`config.mk`:
```
export PLATFORM = ihp-sg13g2
export DESIGN_NAME = fetch_queue_unit
export DESIGN_NICKNAME = d
export VERILOG_FILES = /design/src/rtl/fetch_queue_unit.sv
export SDC_FILE = /design/constraint.sdc
export NUM_CORES = 1
export LEC_CHECK = 0
export ABC_AREA = 1
export BUFFER_PORTS_ARGS = -buffer_cell sg13g2_buf_2
export CORE_ASPECT_RATIO = 0.8
export CORE_UTILIZATION = 40
export CTS_BUF_LIST = sg13g2_buf_16
export DETAILED_ROUTE_END_ITERATION = 7
export GPL_TIMING_DRIVEN = 0
export PLACE_DENSITY_LB_ADDON = 0.2
export SKIP_CTS_REPAIR_TIMING = 1
export SYNTH_ARGS = -nofsm -noshare
export SYNTH_HDL_FRONTEND = slang
export SYNTH_SLANG_ARGS = --single-unit
```
`constraint.sdc`:
```
create_clock -name clk -period 2.45 [get_ports clk]
set_clock_uncertainty 0.15 [all_clocks]
set_input_delay 0.6125 -clock clk [delete_from_list [all_inputs] [get_ports clk]]
set_output_delay 0.6125 -clock clk [all_outputs]
set_load 0.02 [all_outputs]
```
`src/rtl/fetch_queue_unit.sv`:
```
// Fetch stage: issues sequential reads to a 1-cycle instruction memory and queues {instr, pc} for decode.
// Head visible 2 cycles after issue; requests stop when the queue could overflow; redirect flushes all.
module fetch_queue_unit #(
  parameter int PC_W    = 16,
  parameter int INSTR_W = 9,
  parameter int DEPTH   = 4
) (
  input  logic                       clk,
  input  logic                       reset,
  output logic                       imem_req,
  output logic [PC_W-1:0]            imem_addr,
  input  logic [INSTR_W-1:0]         imem_data,
  output logic                       out_valid,
  input  logic                       out_ready,
  output logic [INSTR_W-1:0]         out_instr,
  output logic [PC_W-1:0]            out_pc,
  input  logic                       redirect_valid,
  input  logic [PC_W-1:0]            redirect_pc,
  input  logic [PC_W-1:0]            redirect_offset,
  input  logic                       redirect_sign,
  input  logic                       halt_req,
  output logic                       halted,
  output logic [$clog2(DEPTH+1)-1:0] occupancy
);

  localparam int AW = $clog2(DEPTH);
  localparam int CW = $clog2(DEPTH+1);
  localparam logic [CW:0] LIMIT    = (CW+1)'(DEPTH);
  localparam logic [CW:0] LIMIT_M1 = (CW+1)'(DEPTH-1);

  typedef struct packed {
    logic [INSTR_W-1:0] instr;
    logic [PC_W-1:0]    pc;
  } entry_t;

  entry_t          mem_q [DEPTH];
  logic [PC_W-1:0] fetch_pc_q, fetch_pc_d;
  logic [PC_W-1:0] inflight_pc_q, inflight_pc_d;
  logic            inflight_q, inflight_d;
  logic [AW-1:0]   rd_ptr_q, rd_ptr_d;
  logic [AW-1:0]   wr_ptr_q, wr_ptr_d;
  logic [CW-1:0]   count_q, count_d;
  logic            halted_q, halted_d;

  logic            pop;
  logic            push;
  logic [CW:0]     level;

  // Queued entries plus the read in flight: every one needs a slot.
  always_comb begin
    level     = {1'b0, count_q} + (CW+1)'(inflight_q);
    out_valid = (count_q != '0);
    pop       = out_valid && out_ready;
    push      = inflight_q && !redirect_valid && !reset;
    imem_req  = !reset && !halted_q && !redirect_valid && (level < LIMIT) &&
                !((level == LIMIT_M1) && inflight_q && !pop);
    imem_addr = fetch_pc_q;
    out_instr = mem_q[rd_ptr_q].instr;
    out_pc    = mem_q[rd_ptr_q].pc;
    halted    = halted_q;
    occupancy = count_q;
  end

  always_comb begin
    fetch_pc_d    = fetch_pc_q;
    inflight_pc_d = inflight_pc_q;
    inflight_d    = inflight_q;
    rd_ptr_d      = rd_ptr_q;
    wr_ptr_d      = wr_ptr_q;
    count_d       = count_q;
    halted_d      = halted_q | halt_req;
    if (redirect_valid) begin
      fetch_pc_d = redirect_sign ? redirect_pc + redirect_offset
                                 : redirect_pc - redirect_offset;
      inflight_d = 1'b0;
      rd_ptr_d   = '0;
      wr_ptr_d   = '0;
      count_d    = '0;
    end else begin
      if (push) wr_ptr_d = wr_ptr_q + AW'(1);
      if (pop)  rd_ptr_d = rd_ptr_q + AW'(1);
      count_d    = count_q + CW'(push) - CW'(pop);
      inflight_d = imem_req;
      if (imem_req) begin
        fetch_pc_d    = fetch_pc_q + PC_W'(1);
        inflight_pc_d = fetch_pc_q;
      end
    end
  end

  always_ff @(posedge clk) begin
    if (reset) begin
      fetch_pc_q    <= '0;
      inflight_pc_q <= '0;
      inflight_q    <= 1'b0;
      rd_ptr_q      <= '0;
      wr_ptr_q      <= '0;
      count_q       <= '0;
      halted_q      <= 1'b0;
    end else begin
      fetch_pc_q    <= fetch_pc_d;
      inflight_pc_q <= inflight_pc_d;
      inflight_q    <= inflight_d;
      rd_ptr_q      <= rd_ptr_d;
      wr_ptr_q      <= wr_ptr_d;
      count_q       <= count_d;
      halted_q      <= halted_d;
    end
  end

  // Payload storage needs no reset; validity is tracked by count_q.
  always_ff @(posedge clk) begin
    if (push) mem_q[wr_ptr_q] <= '{instr: imem_data, pc: inflight_pc_q};
  end

endmodule

```
After elaboration in Yosys (flattened, before gate mapping)

Memories as Yosys holds them, arrays and structs flattened. A register that Yosys moved wholly into a read port is not among the register bits.
Index checks and enable logic that the tools add are counted.

Flip-flop bits (word level): 41
RAM bits: 100
Bits of input ports: 47
Output and inout bits: 47
Logic and storage cells: 45
Memories kept: 1

$add $sub $neg: 8
Order comparisons: 1
Equality and inequality tests: 1
Mux-type cells: 7
Bitwise operators: 2
Reduce and logical (&&, ||, !) cells: 18

Memories:

| memory | words | bits a word | read ports | clocked after Yosys merged registers in | wr ports | line | text |
|---|---|---|---|---|---|---|---|
| mem_q  | 4     | 25          | 1          | 1                                       | 1        | 36   | `entry_t mem_q [DEPTH];` |

Operators by type and width:

| operator              | number |
|---|---|
| $mux 16               | 3 |
| $add 16x1->16 const B | 1 |
| $add 16x16->16        | 1 |
| $sub 16x16->16        | 1 |
| $logic_and 1x1->1     | 9 |
| $logic_not 1->1       | 5 |
| $add 2x1->2 const B   | 2 |
| $add 3x1->4           | 1 |
| $eq 4x2->1 const B    | 1 |
| $lt 4x3->1 const B    | 1 |
| $mux 2                | 2 |
| $add 3x1->3           | 1 |
| $reduce_bool 3->1     | 1 |
| $sub 3x1->3           | 1 |
| $mux 1                | 2 |
| $reduce_and 2->1      | 1 |
| $reduce_bool 2->1     | 1 |
| $reduce_or 2->1       | 1 |
| $not 1->1             | 1 |
| $or 1x1->1            | 1 |

Depth between registers and ports, before layout

Gate-level depths: netlist (run 1).

Word-level depth: 8
Depth in mapped cells: 26

Least setup slack after synthesis (run 1)

OpenSTA, ideal clock, no wires.

Kind: input to register
Start: in redirect_sign
End: reg fetch_pc_q[15], in the netlist imem_addr[15]
Data arrival time: 2.234 ns
Required time: 2.176 ns
Path slack: -0.058 ns
Stages on the path: 24
Buffers on the path: 1
Cells stage by stage: buf_16 > inv_8 > nor2b_2 > xnor2_1 > xnor2_1 > o21ai_1 > nand2_2 > nand2_2 > nand2_2 > nand2_2 > nand3_1 > nand2_2 > nand2_2 > nand2_2 > nand3_1 > nand2_2 > nand3_1 > nand2_2 > nand3_1 > nand2_2 > nand2_2 > nand2_2 > nand3_1 > a21oi_1

RTL lines:

| item                 | line | text |
|---|---|---|
| from (decl)          | 20   | `input logic redirect_sign,` |
| to (signal assigned) | 101  | `fetch_pc_q <= fetch_pc_d;` |
| to (decl)            | 37   | `logic [PC_W-1:0] fetch_pc_q, fetch_pc_d;` |

Worst setup path in the final report (run 1)

Start: in redirect_sign
End: reg fetch_pc_q[2], in the netlist imem_addr[2]

Longest elaborated chain between the ends: 2

RTL lines:

| item    | line | text |
|---|---|---|
| $mux 16 | 73   | `fetch_pc_d = redirect_sign ? redirect_pc + redirect_offset` |
| $mux 16 | 72   | `if (redirect_valid) begin` |

No other way between the ends.
A chain may end at the register's enable or synchronous reset.

==> impl_metrics.yaml, run 1 <==
outcome:
  status: "finished, violations left"
  violations: "fanout limit, setup timing"
hold_path:
  worst_hold_path.endpoint: "mem_q[2][8]"
  hp-class: "reg -> reg"
  worst_hold_path.num_cells: 2
  worstHoldStart: "mem_q[2][8]"
global_routing:
  grt_max_degree: 17
  first_global_vias: 7177
  antenna_found_initial: 0
  all_layer_gr_usage: 0.08663
  overflow: 0
  grt_first_pass_wirelength_um: 47500
placed_design:
  post_dp_cell_area_um2: 15710
  dp_hpwl_um: 23720
  gpl.final_weighted_congestion: 0.5213
  post-place-ws_ns: -0.5486
  io_buffers: 92
  placed_cells_incl_taps: 1188
run:
  maxCapViolations: 0
cts:
  clk-insertion-delay-late_ns: 0.29
  max-clock-path-buffers: 3
  cts.htree.levels: 5
  tritoncts.num_buffers: 49
  clkTransAtPathRegs_ns: 0.02
  clock_tree_from_tritoncts: "built"
  clock_sink_count: 143
  cts_root_buffer: "buf_16"
timing:
  setup_tns_ns: -0.2801
  final_critical_path_setup_slack_ns: -0.1260
  timing_hold_violations_final: 0
  worst_pin_slew_ns: 0.2729
  hold_ws_ns: 0.1359
  grt_setup_unrepaired: "true"
  finalCriticalPeriod_ns: 2.576
  slew_viol_final: 0
  final-setup-viol-count: 5
  slew-limit-headroom: 0.8912
  timing.final.crit_share: 1.051
  drv_fanout: 1
  maximum_clock_rate_ghz: 0.3882
worst_setup_path:
  critPathRequiredTime_ns: 2.45
  crit-reg2reg-capture: "imem_addr[15]"
  worstPathMaxFanout: 6
  regToRegStartpoint: "imem_addr[1]"
  critical_path.startpoint_type: "input pin"
  ff2ff_path_depth: 26
  critical_path.endpoint_type: "flop"
  path_class: "in -> reg"
  timing.critical_path.from: "redirect_sign"
  reg2reg_slack_ns: 0.18
  worstPathArrival_ns: 2.57
layout:
  antenna_cells_inserted: 0
  drive_gt1_frac: 0.1453
  most-common-layout-cells: "nand2_1, tiehi, dfrbpq_1, buf_1, o21ai_1"
  final.fill_count: 1879
  fin_area_um2: 18460
  mostFrequentLayoutCell: "nand2_1"
  nNetsFinal: 1335
  final-instance-count-excl-fill: 1301
  fin_util: 0.5542
  layout-area-overhead-vs-synth_pct: 36.76
routing:
  post_route_drc: 0
  totalWireLength_um: 30930
  ant_nets: 0
  routed_via_density: 5.221
  avgRoutedWirePerCell_um: 23.78
  num_vias: 6792
  drt-initial-drc-count: 298
  drt_first_pass_iters: 4
pwr:
  power.ir.vdd_worst_mv: 7.615
  pwr_density_cell_nw_per_um2: 429.0
  finalPower_mw: 7.920
  static-leakage-power_nw: 1040
synthesis:
  syn_area_per_cell_um2: 14.89
  syn_inst: 907
  synth_cell_type_count: 31
  yosys_warns: 1
  mappedNetlistArea_um2: 13500
  synth_seq_area_share: 0.5189
  yosys_most_used_dff: "dfrbpq_1"
  postSynthRegisterBits: 143
die:
  initial_core_util: 0.4053
  fp.dieH_um: 199.3
  floorplan.core_area_um2: 33310
  n_tap_cell: 0
  die_width_um: 240.4
  design.die.area_um2: 47920
  row_count: 43
  pin_count: 94
## flip-flops by register name (all words and copies together) (netlist names), named ones only
signal	count
inflight_q	1
occupancy	3
wr_ptr_q	2
imem_addr	16
halted	1
rd_ptr_q	2
inflight_pc_q	16
mem_q	100
## kinds of logic after synthesis
logic type / share of synthesized area
DFF: 0.5189
xor gates and xnor gates: 0.03763
other: 0.0005376
AOI/OAI and AO/OA: 0.1855
and+or+nand+nor: 0.1847
buffers and inverters: 0.07271
## power breakdown
group          switching [mW]  internal, mW
Sequential             0.0476          3.33
Combinational           0.368         0.248
Clock                    1.02          2.91
Total                    1.43          6.48
## worst max-delay path by stage
stage,slack (ns),to,depth (start not counted)
after floorplan,-0.05,imem_addr[15],24
after global placement,-0.29,imem_addr[15],23
after detailed placement,-0.55,imem_addr[15],25
after CTS,-0.35,imem_req,11
after global routing,-0.32,imem_addr[14],25
final,-0.13,imem_addr[2],26
## area by class of cell
| type | count | area [um2] | area share |
|---|---|---|---|
| tie | 143 | 1038 | 0.05621 |
| multi-input combinational | 611 | 5534 | 0.2997 |
| clock buffer | 49 | 2223 | 0.1204 |
| sequential | 143 | 7007 | 0.3795 |
| inverter | 100 | 560.7 | 0.03037 |
| buffer | 51 | 417.3 | 0.02260 |
| timing repair buffer | 189 | 1602 | 0.08677 |
| clock inverter | 15 | 81.65 | 0.004422 |
## worst max-delay path, stage by stage
cell and delay [ns]:
buf_16 0.06, buf_16 0.07, inv_8 0.03, nor2b_2 0.12
xnor2_1 0.13, xnor2_1 0.14, buf_1 0.10, buf_1 0.06
buf_1 0.07, buf_1 0.06, buf_1 0.07, buf_1 0.07
buf_1 0.07, buf_1 0.07, buf_1 0.06, buf_1 0.06
buf_1 0.06, buf_1 0.07, buf_1 0.07, buf_1 0.06
buf_1 0.06, buf_1 0.06, buf_1 0.06, buf_1 0.07
xnor2_1 0.09, a221oi_1 0.14
## per-layer routing
| metal | global-route usage | wire length (um) | vias up |
|---|---|---|---|
| Metal5 | 0 | 48 | - |
| Metal4 | 0 | 558 | 2 |
| Metal2 | 0.1912 | 14960 | 2956 |
| Metal1 | - | - | 3728 |
| Metal3 | 0.1581 | 15370 | 106 |
## synthesized netlist by cell type, types with 2 or more instances
master | n | area (um2)
nor2b_1 | 5 | 45.36
nand2b_2 | 2 | 29.03
o21ai_1 | 133 | 1207
and2_1 | 2 | 18.14
nand2b_1 | 7 | 63.50
buf_1 | 50 | 362.9
nand3_1 | 21 | 190.5
dfrbpq_1 | 143 | 7005
nor2_2 | 12 | 130.6
a21oi_2 | 2 | 29.03
or2_1 | 2 | 18.14
nor2_1 | 39 | 283.0
a22oi_1 | 25 | 271.2
nand2_2 | 14 | 152.4
nand3b_1 | 2 | 25.40
a21oi_1 | 91 | 825.6
inv_1 | 98 | 533.4
xor2_1 | 8 | 116.1
nor3_1 | 9 | 81.65
nand2_1 | 195 | 1415
a221oi_1 | 11 | 159.7
xnor2_1 | 27 | 391.9
Power figures use the tool's default switching activity.
==> run 2, diff against run 1 <==
ABC_AREA = not set   (was 1)
==> impl_metrics.yaml, run 2 <==
synthesis:
  yosys_warns: 1
  yosys-top-cells-count: "dfrbpq_1, mux2_1, nand2_1"
  postSynthRegisterBits: 143
  synthDominantAreaCellType: "dfrbpq_1"
  synth_cell_type_count: 37
  mappedNetlistArea_um2: 14070
  syn_inst: 724
  yosys_most_used_dff: "dfrbpq_1"
  netlist_top_cells_area: "dfrbpq_1, mux2_1, mux4_1"
  synth_largest_type_area_fraction: 0.4980
  synth_most_common_cell: "dfrbpq_1"
  synth_seq_area_share: 0.4980
  syn_area_per_cell_um2: 19.43
layout:
  layout-area-overhead-vs-synth_pct: 32.97
  most-common-layout-cells: "dfrbpq_1, tiehi, mux2_1, buf_2, buf_1"
  largest_register_ff_count: 100
  area.sequential_um2: 7005
  fin_area_um2: 18700
  largest_register: "mem_q"
  fin_util: 0.5374
  antenna_cells_inserted: 0
  final.fill_count: 1889
  nNetsFinal: 1091
  multiInputGateArea_um2: 6514
  drive_gt1_frac: 0.1637
worst_setup_path:
  ff2ff_path_depth: 13
  critical_path.n_buffers_inverters: 5
  critical_path.endpoint_type: "flop"
  crit_end: "imem_addr[15]"
  path_class: "in -> reg"
  cp_common_cell: "nor3_2"
  worstPathArrival_ns: 2.64
  worst_path_dominant_cell_family: "simple AND/OR/NAND/NOR gates"
  critical_path.startpoint_type: "input pin"
  cp_num_cells: 17
  reg2reg_slack_ns: 0.27
  critical_path.cell_chain: "buf_16 > buf_16 > or4_1 > buf_8 > o21ai_1 > xnor2_1 > nor3_2 > a221oi_1 > buf_2 > and4_1 > nor4_2 > o21ai_1 > buf_2 > nor3_2 > nor3_2 > a21o_1 > and4_1"
  regToRegStartpoint: "imem_addr[0]"
  crit-reg2reg-capture: "imem_addr[15]"
  timing.critical_path.slowest_stage_cell: "or4_1"
  critPathRequiredTime_ns: 2.46
  worstPathMaxFanout: 8
  timing.critical_path.from: "redirect_offset[0]"
  timing.critical_path.slowest_cell_delay_ns: 0.22
routing:
  routed_via_density: 5.498
  drt_first_pass_iters: 4
  post_route_drc: 0
  totalWireLength_um: 26560
  ant_nets: 0
  num_vias: 5811
  avgRoutedWirePerCell_um: 25.13
  drt-initial-drc-count: 135
global_routing:
  overflow: 0
  first_global_vias: 6252
  grt_max_degree: 17
  grt_first_pass_wirelength_um: 40920
  all_layer_gr_usage: 0.07119
  antenna_found_initial: 0
die:
  floorplan.core_area_um2: 34810
  initial_core_util: 0.4041
  row_count: 44
  n_tap_cell: 0
  die_width_um: 244.7
  pin_count: 94
  design.die.area_um2: 49600
  fp.dieH_um: 202.7
cts:
  cts.htree.levels: 5
  tritoncts.num_buffers: 49
  clock_tree_from_tritoncts: "built"
  clock_sink_count: 143
  clk-insertion-delay-late_ns: 0.28
  cts_root_buffer: "buf_16"
  max-clock-path-buffers: 3
  clkTransAtPathRegs_ns: 0.02
outcome:
  violations: "fanout limit, setup timing"
  status: "finished, violations left"
pwr:
  pwr_density_cell_nw_per_um2: 420.7
  power.ir.vdd_worst_mv: 4.257
  static-leakage-power_nw: 1141
placed_design:
  dp_hpwl_um: 20050
  post_dp_cell_area_um2: 16080
  gpl.final_weighted_congestion: 0.5150
  io_buffers: 80
timing:
  final_critical_path_setup_slack_ns: -0.1786
  drv_fanout: 1
  timing.final.crit_share: 1.073
  timing_hold_violations_final: 0
  final-setup-viol-count: 6
  maximum_clock_rate_ghz: 0.3804
  slew_viol_final: 0
  setup_tns_ns: -0.6236
  slew-limit-headroom: 0.8778
  worst_pin_slew_ns: 0.3063
  grt_setup_unrepaired: "true"
  finalCriticalPeriod_ns: 2.629
run:
  maxCapViolations: 0
hold_path:
  hp-class: "reg -> reg"
-- run 2: changes by cell type after synthesis, moves of 9 or more --
| cell | delta |
|---|---|
| a21oi_1 | -32 |
| a22oi_1 | -22 |
| inv_1 | -73 |
| mux2_1 | +100 |
| mux4_1 | +25 |
| nand2_1 | -126 |
| nand2_2 | -14 |
| nor2_1 | +9 |
| nor2_2 | -12 |
| nor3_1 | +11 |
| o21ai_1 | -92 |
-- run 2: logic make-up after synthesis --
logic type	after synthesis	synth area share
flip-flops	143	0.4980
AND/OR/NAND/NOR	212	0.1299
multiplexers	125	0.1967
other	1	0.0005159
AO/OA/AOI/OAI	118	0.08151
buffers and inverters	77	0.04385
XOR/XNOR	48	0.04953
-- run 2: power breakdown --
group | switching, mW | internal (mW)
Clock | 1.00 | 2.91
Combinational | 0.310 | 0.280
Sequential | 0.0560 | 3.31
-- run 2: final cells by class --
| type | count | area share |
|---|---|---|
| multi-input cells | 503 | 0.3482 |
| repair buffers | 128 | 0.06354 |
| clock inverters | 15 | 0.004365 |
| tie cells | 143 | 0.05549 |
| flip-flops and latches | 143 | 0.3745 |
| clock buffers | 49 | 0.1188 |
| plain buffers | 50 | 0.02706 |
| inverters | 26 | 0.007954 |
-- run 2: layer usage --
layer,vias to the layer above,track usage,routed length [um]
Metal5,-,0,0
Metal4,0,0,283
Metal3,48,0.1284,12820
Metal2,2557,0.1583,13460
Metal1,3206,-,-
-- run 2: stage by stage --
step	total power, mW	cells	hold slack [ns]	worst slack (ns)
CTS	7.873	1042	0.1667	-0.4208
finish	7.869	1057	0.1640	-0.1786
floorplan	3.754	866	0.1487	-0.1605
global route	8.082	1057	0.1728	-0.3122
global placement	3.929	946	0.1583	-0.4163
detailed placement	3.943	978	0.1602	-0.5922
-- run 2: how the worst min path moves through the flow --
stage	start	end	slack (ns)	cells past startpoint
finish	mem_q[1][13]	mem_q[1][13]	0.16	1
global route	mem_q[3][17]	mem_q[3][17]	0.17	1
CTS	mem_q[2][4]	mem_q[2][4]	0.17	1
detailed placement	halted	halted	0.16	2
global placement	mem_q[3][1]	mem_q[3][1]	0.16	1
floorplan	mem_q[0][13]	mem_q[0][13]	0.15	1
-- run 2: worst register-to-register path, delay by kind of cell (launching register included) --
kind	cells	stage delay (ns)
AND/OR/NAND/NOR	9	1.28
flip-flops	1	0.24
buffers and inverters	2	0.18
XOR/XNOR	1	0.10
AO/OA/AOI/OAI	1	0.10
==> run 3, diff against run 2 <==
CAP_MARGIN = 40   (was not set)
CORE_UTILIZATION = 43   (was 40)
==> impl_metrics.yaml, run 3 (same netlist as run 2, synthesis figures left out) <==
timing:
  timing.final.crit_share: 1.066
  drv_fanout: 1
  final_critical_path_setup_slack_ns: -0.1626
  timing_hold_violations_final: 0
  worst_pin_slew_ns: 0.3350
  slew-limit-headroom: 0.8664
  setup_tns_ns: -0.5441
  final-setup-viol-count: 5
  grt_setup_unrepaired: "true"
  finalCriticalPeriod_ns: 2.613
  hold_ws_ns: 0.1621
  slew_viol_final: 0
  maximum_clock_rate_ghz: 0.3828
global_routing:
  all_layer_gr_usage: 0.07463
  first_global_vias: 6282
  grt_first_pass_wirelength_um: 40920
  overflow: 0
  grt_max_degree: 17
  antenna_found_initial: 0
worst_setup_path:
  critPathRequiredTime_ns: 2.46
  worstPathArrival_ns: 2.62
  critical_path.startpoint_type: "input pin"
  ff2ff_path_depth: 13
  timing.critical_path.from: "redirect_offset[1]"
  path_class: "in -> reg"
  worstPathMaxFanout: 8
  reg2reg_slack_ns: 0.26
  critical_path.endpoint_type: "flop"
  regToRegStartpoint: "imem_addr[0]"
  crit-reg2reg-capture: "imem_addr[15]"
routing:
  num_vias: 5881
  totalWireLength_um: 26410
  metal4_wirelength_um: 433
  routed_via_density: 5.538
  ant_nets: 0
  avgRoutedWirePerCell_um: 24.87
  top_layer_used: "Metal4"
  routed-wl-metal3_um: 12100
  metal2Wirelength_um: 13870
  drt_first_pass_iters: 4
  post_route_drc: 0
  drt-initial-drc-count: 184
placed_design:
  io_buffers: 80
  gpl.final_weighted_congestion: 0.5062
  dp_hpwl_um: 19760
pwr:
  power.share.switching: 0.1743
  finalPower_mw: 7.872
  sequential_power_share: 0.427
  p_sw_mw: 1.372
  pwr_density_cell_nw_per_um2: 420.1
  static-leakage-power_nw: 971.2
  intPower_mw: 6.499
  combinational_power_share: 0.076
  clockPowerShare: 0.497
  power.ir.vdd_worst_mv: 6.510
die:
  die_width_um: 237.2
  floorplan.core_area_um2: 32010
  row_count: 42
  design.die.area_um2: 46680
  initial_core_util: 0.4395
  n_tap_cell: 0
  fp.dieH_um: 196.8
  pin_count: 94
layout:
  nNetsFinal: 1096
  final.fill_count: 1636
  largest_register_ff_count: 100
  drive_gt1_frac: 0.1638
  most-common-layout-cells: "dfrbpq_1, tiehi, mux2_1, buf_2, buf_1"
  antenna_cells_inserted: 0
  largest_register: "mem_q"
  layout-area-overhead-vs-synth_pct: 33.19
cts:
  tritoncts.num_buffers: 49
  clk-insertion-delay-late_ns: 0.28
  clock_sink_count: 143
  cts.htree.levels: 5
  clock_tree_from_tritoncts: "built"
  cts_root_buffer: "buf_16"
  max-clock-path-buffers: 3
  clkTransAtPathRegs_ns: 0.02
outcome:
  violations: "fanout limit, setup timing"
  status: "finished, violations left"
hold_path:
  worstHoldStart: "mem_q[1][8]"
  worst_hold_path.num_cells: 1
  worst_hold_path.endpoint: "mem_q[1][8]"
  hp-class: "reg -> reg"
run:
  maxCapViolations: 0
## run 3: cell count changes in the layout (fill, tap and decap cells not counted), sizes merged
| cell | change |
|---|---|
| buf | +5 |
## run 3: worst max path at each step
stage | endpoint | cells past startpoint
3_3_place_gp | imem_addr[15] | 14
2_1_floorplan | imem_addr[15] | 14
5_1_grt | imem_addr[13] | 18
6_report | imem_addr[13] | 18
3_5_place_dp | imem_addr[15] | 16
4_1_cts | imem_req | 11
## run 3: stage by stage
stage	util	setup WS [ns]	std cells	cell area, um2
floorplan	-	-0.1605	866	15120
global placement	0.4951	-0.4056	946	15850
detailed placement	0.5023	-0.5869	978	16080
CTS	0.5743	-0.4476	1042	18380
global route	0.5854	-0.2737	1062	18740
finish	0.5854	-0.1626	1062	18740
## run 3: worst max-delay path, cell delays in order
cell and delay (ns):
buf_16 0.06, buf_16 0.07, or4_1 0.22, buf_8 0.09
o21ai_1 0.11, xnor2_1 0.15, buf_2 0.12, nor3_2 0.03
a221oi_1 0.09, buf_2 0.12, and4_1 0.16, nor4_2 0.07
o21ai_1 0.22, buf_2 0.14, nor3_2 0.03, o21ai_1 0.10
xor2_1 0.13, a21oi_1 0.07
## run 3: cell type report
| cell class | instances | area (um2) | area share |
|---|---|---|---|
| timing repair buffer | 133 | 1223 | 0.06527 |
| buffer | 50 | 508.0 | 0.02712 |
| tie | 143 | 1038 | 0.05539 |
| clock inverter | 15 | 81.65 | 0.004358 |
| sequential | 143 | 7005 | 0.3739 |
| multi-input combinational | 503 | 6501 | 0.3470 |
| inverter | 26 | 156.0 | 0.008328 |
| clock buffer | 49 | 2223 | 0.1186 |
## run 3: layer usage
| metal | vias up | GRT usage |
|---|---|---|
| Metal1 | 3194 | - |
| Metal2 | 2621 | 0.1734 |
| Metal3 | 66 | 0.1281 |
| Metal4 | 0 | 0.0006419 |
| Metal5 | - | 0 |
## run 3: power by group through the flow
stage | clock [mW] | combinational [mW] | sequential, mW
floorplan | 0 | 0.371 | 3.38
global placement | 0 | 0.548 | 3.38
detailed placement | 0 | 0.560 | 3.38
CTS | 3.94 | 0.564 | 3.36
global route | 4.06 | 0.660 | 3.37
finish | 3.91 | 0.596 | 3.36
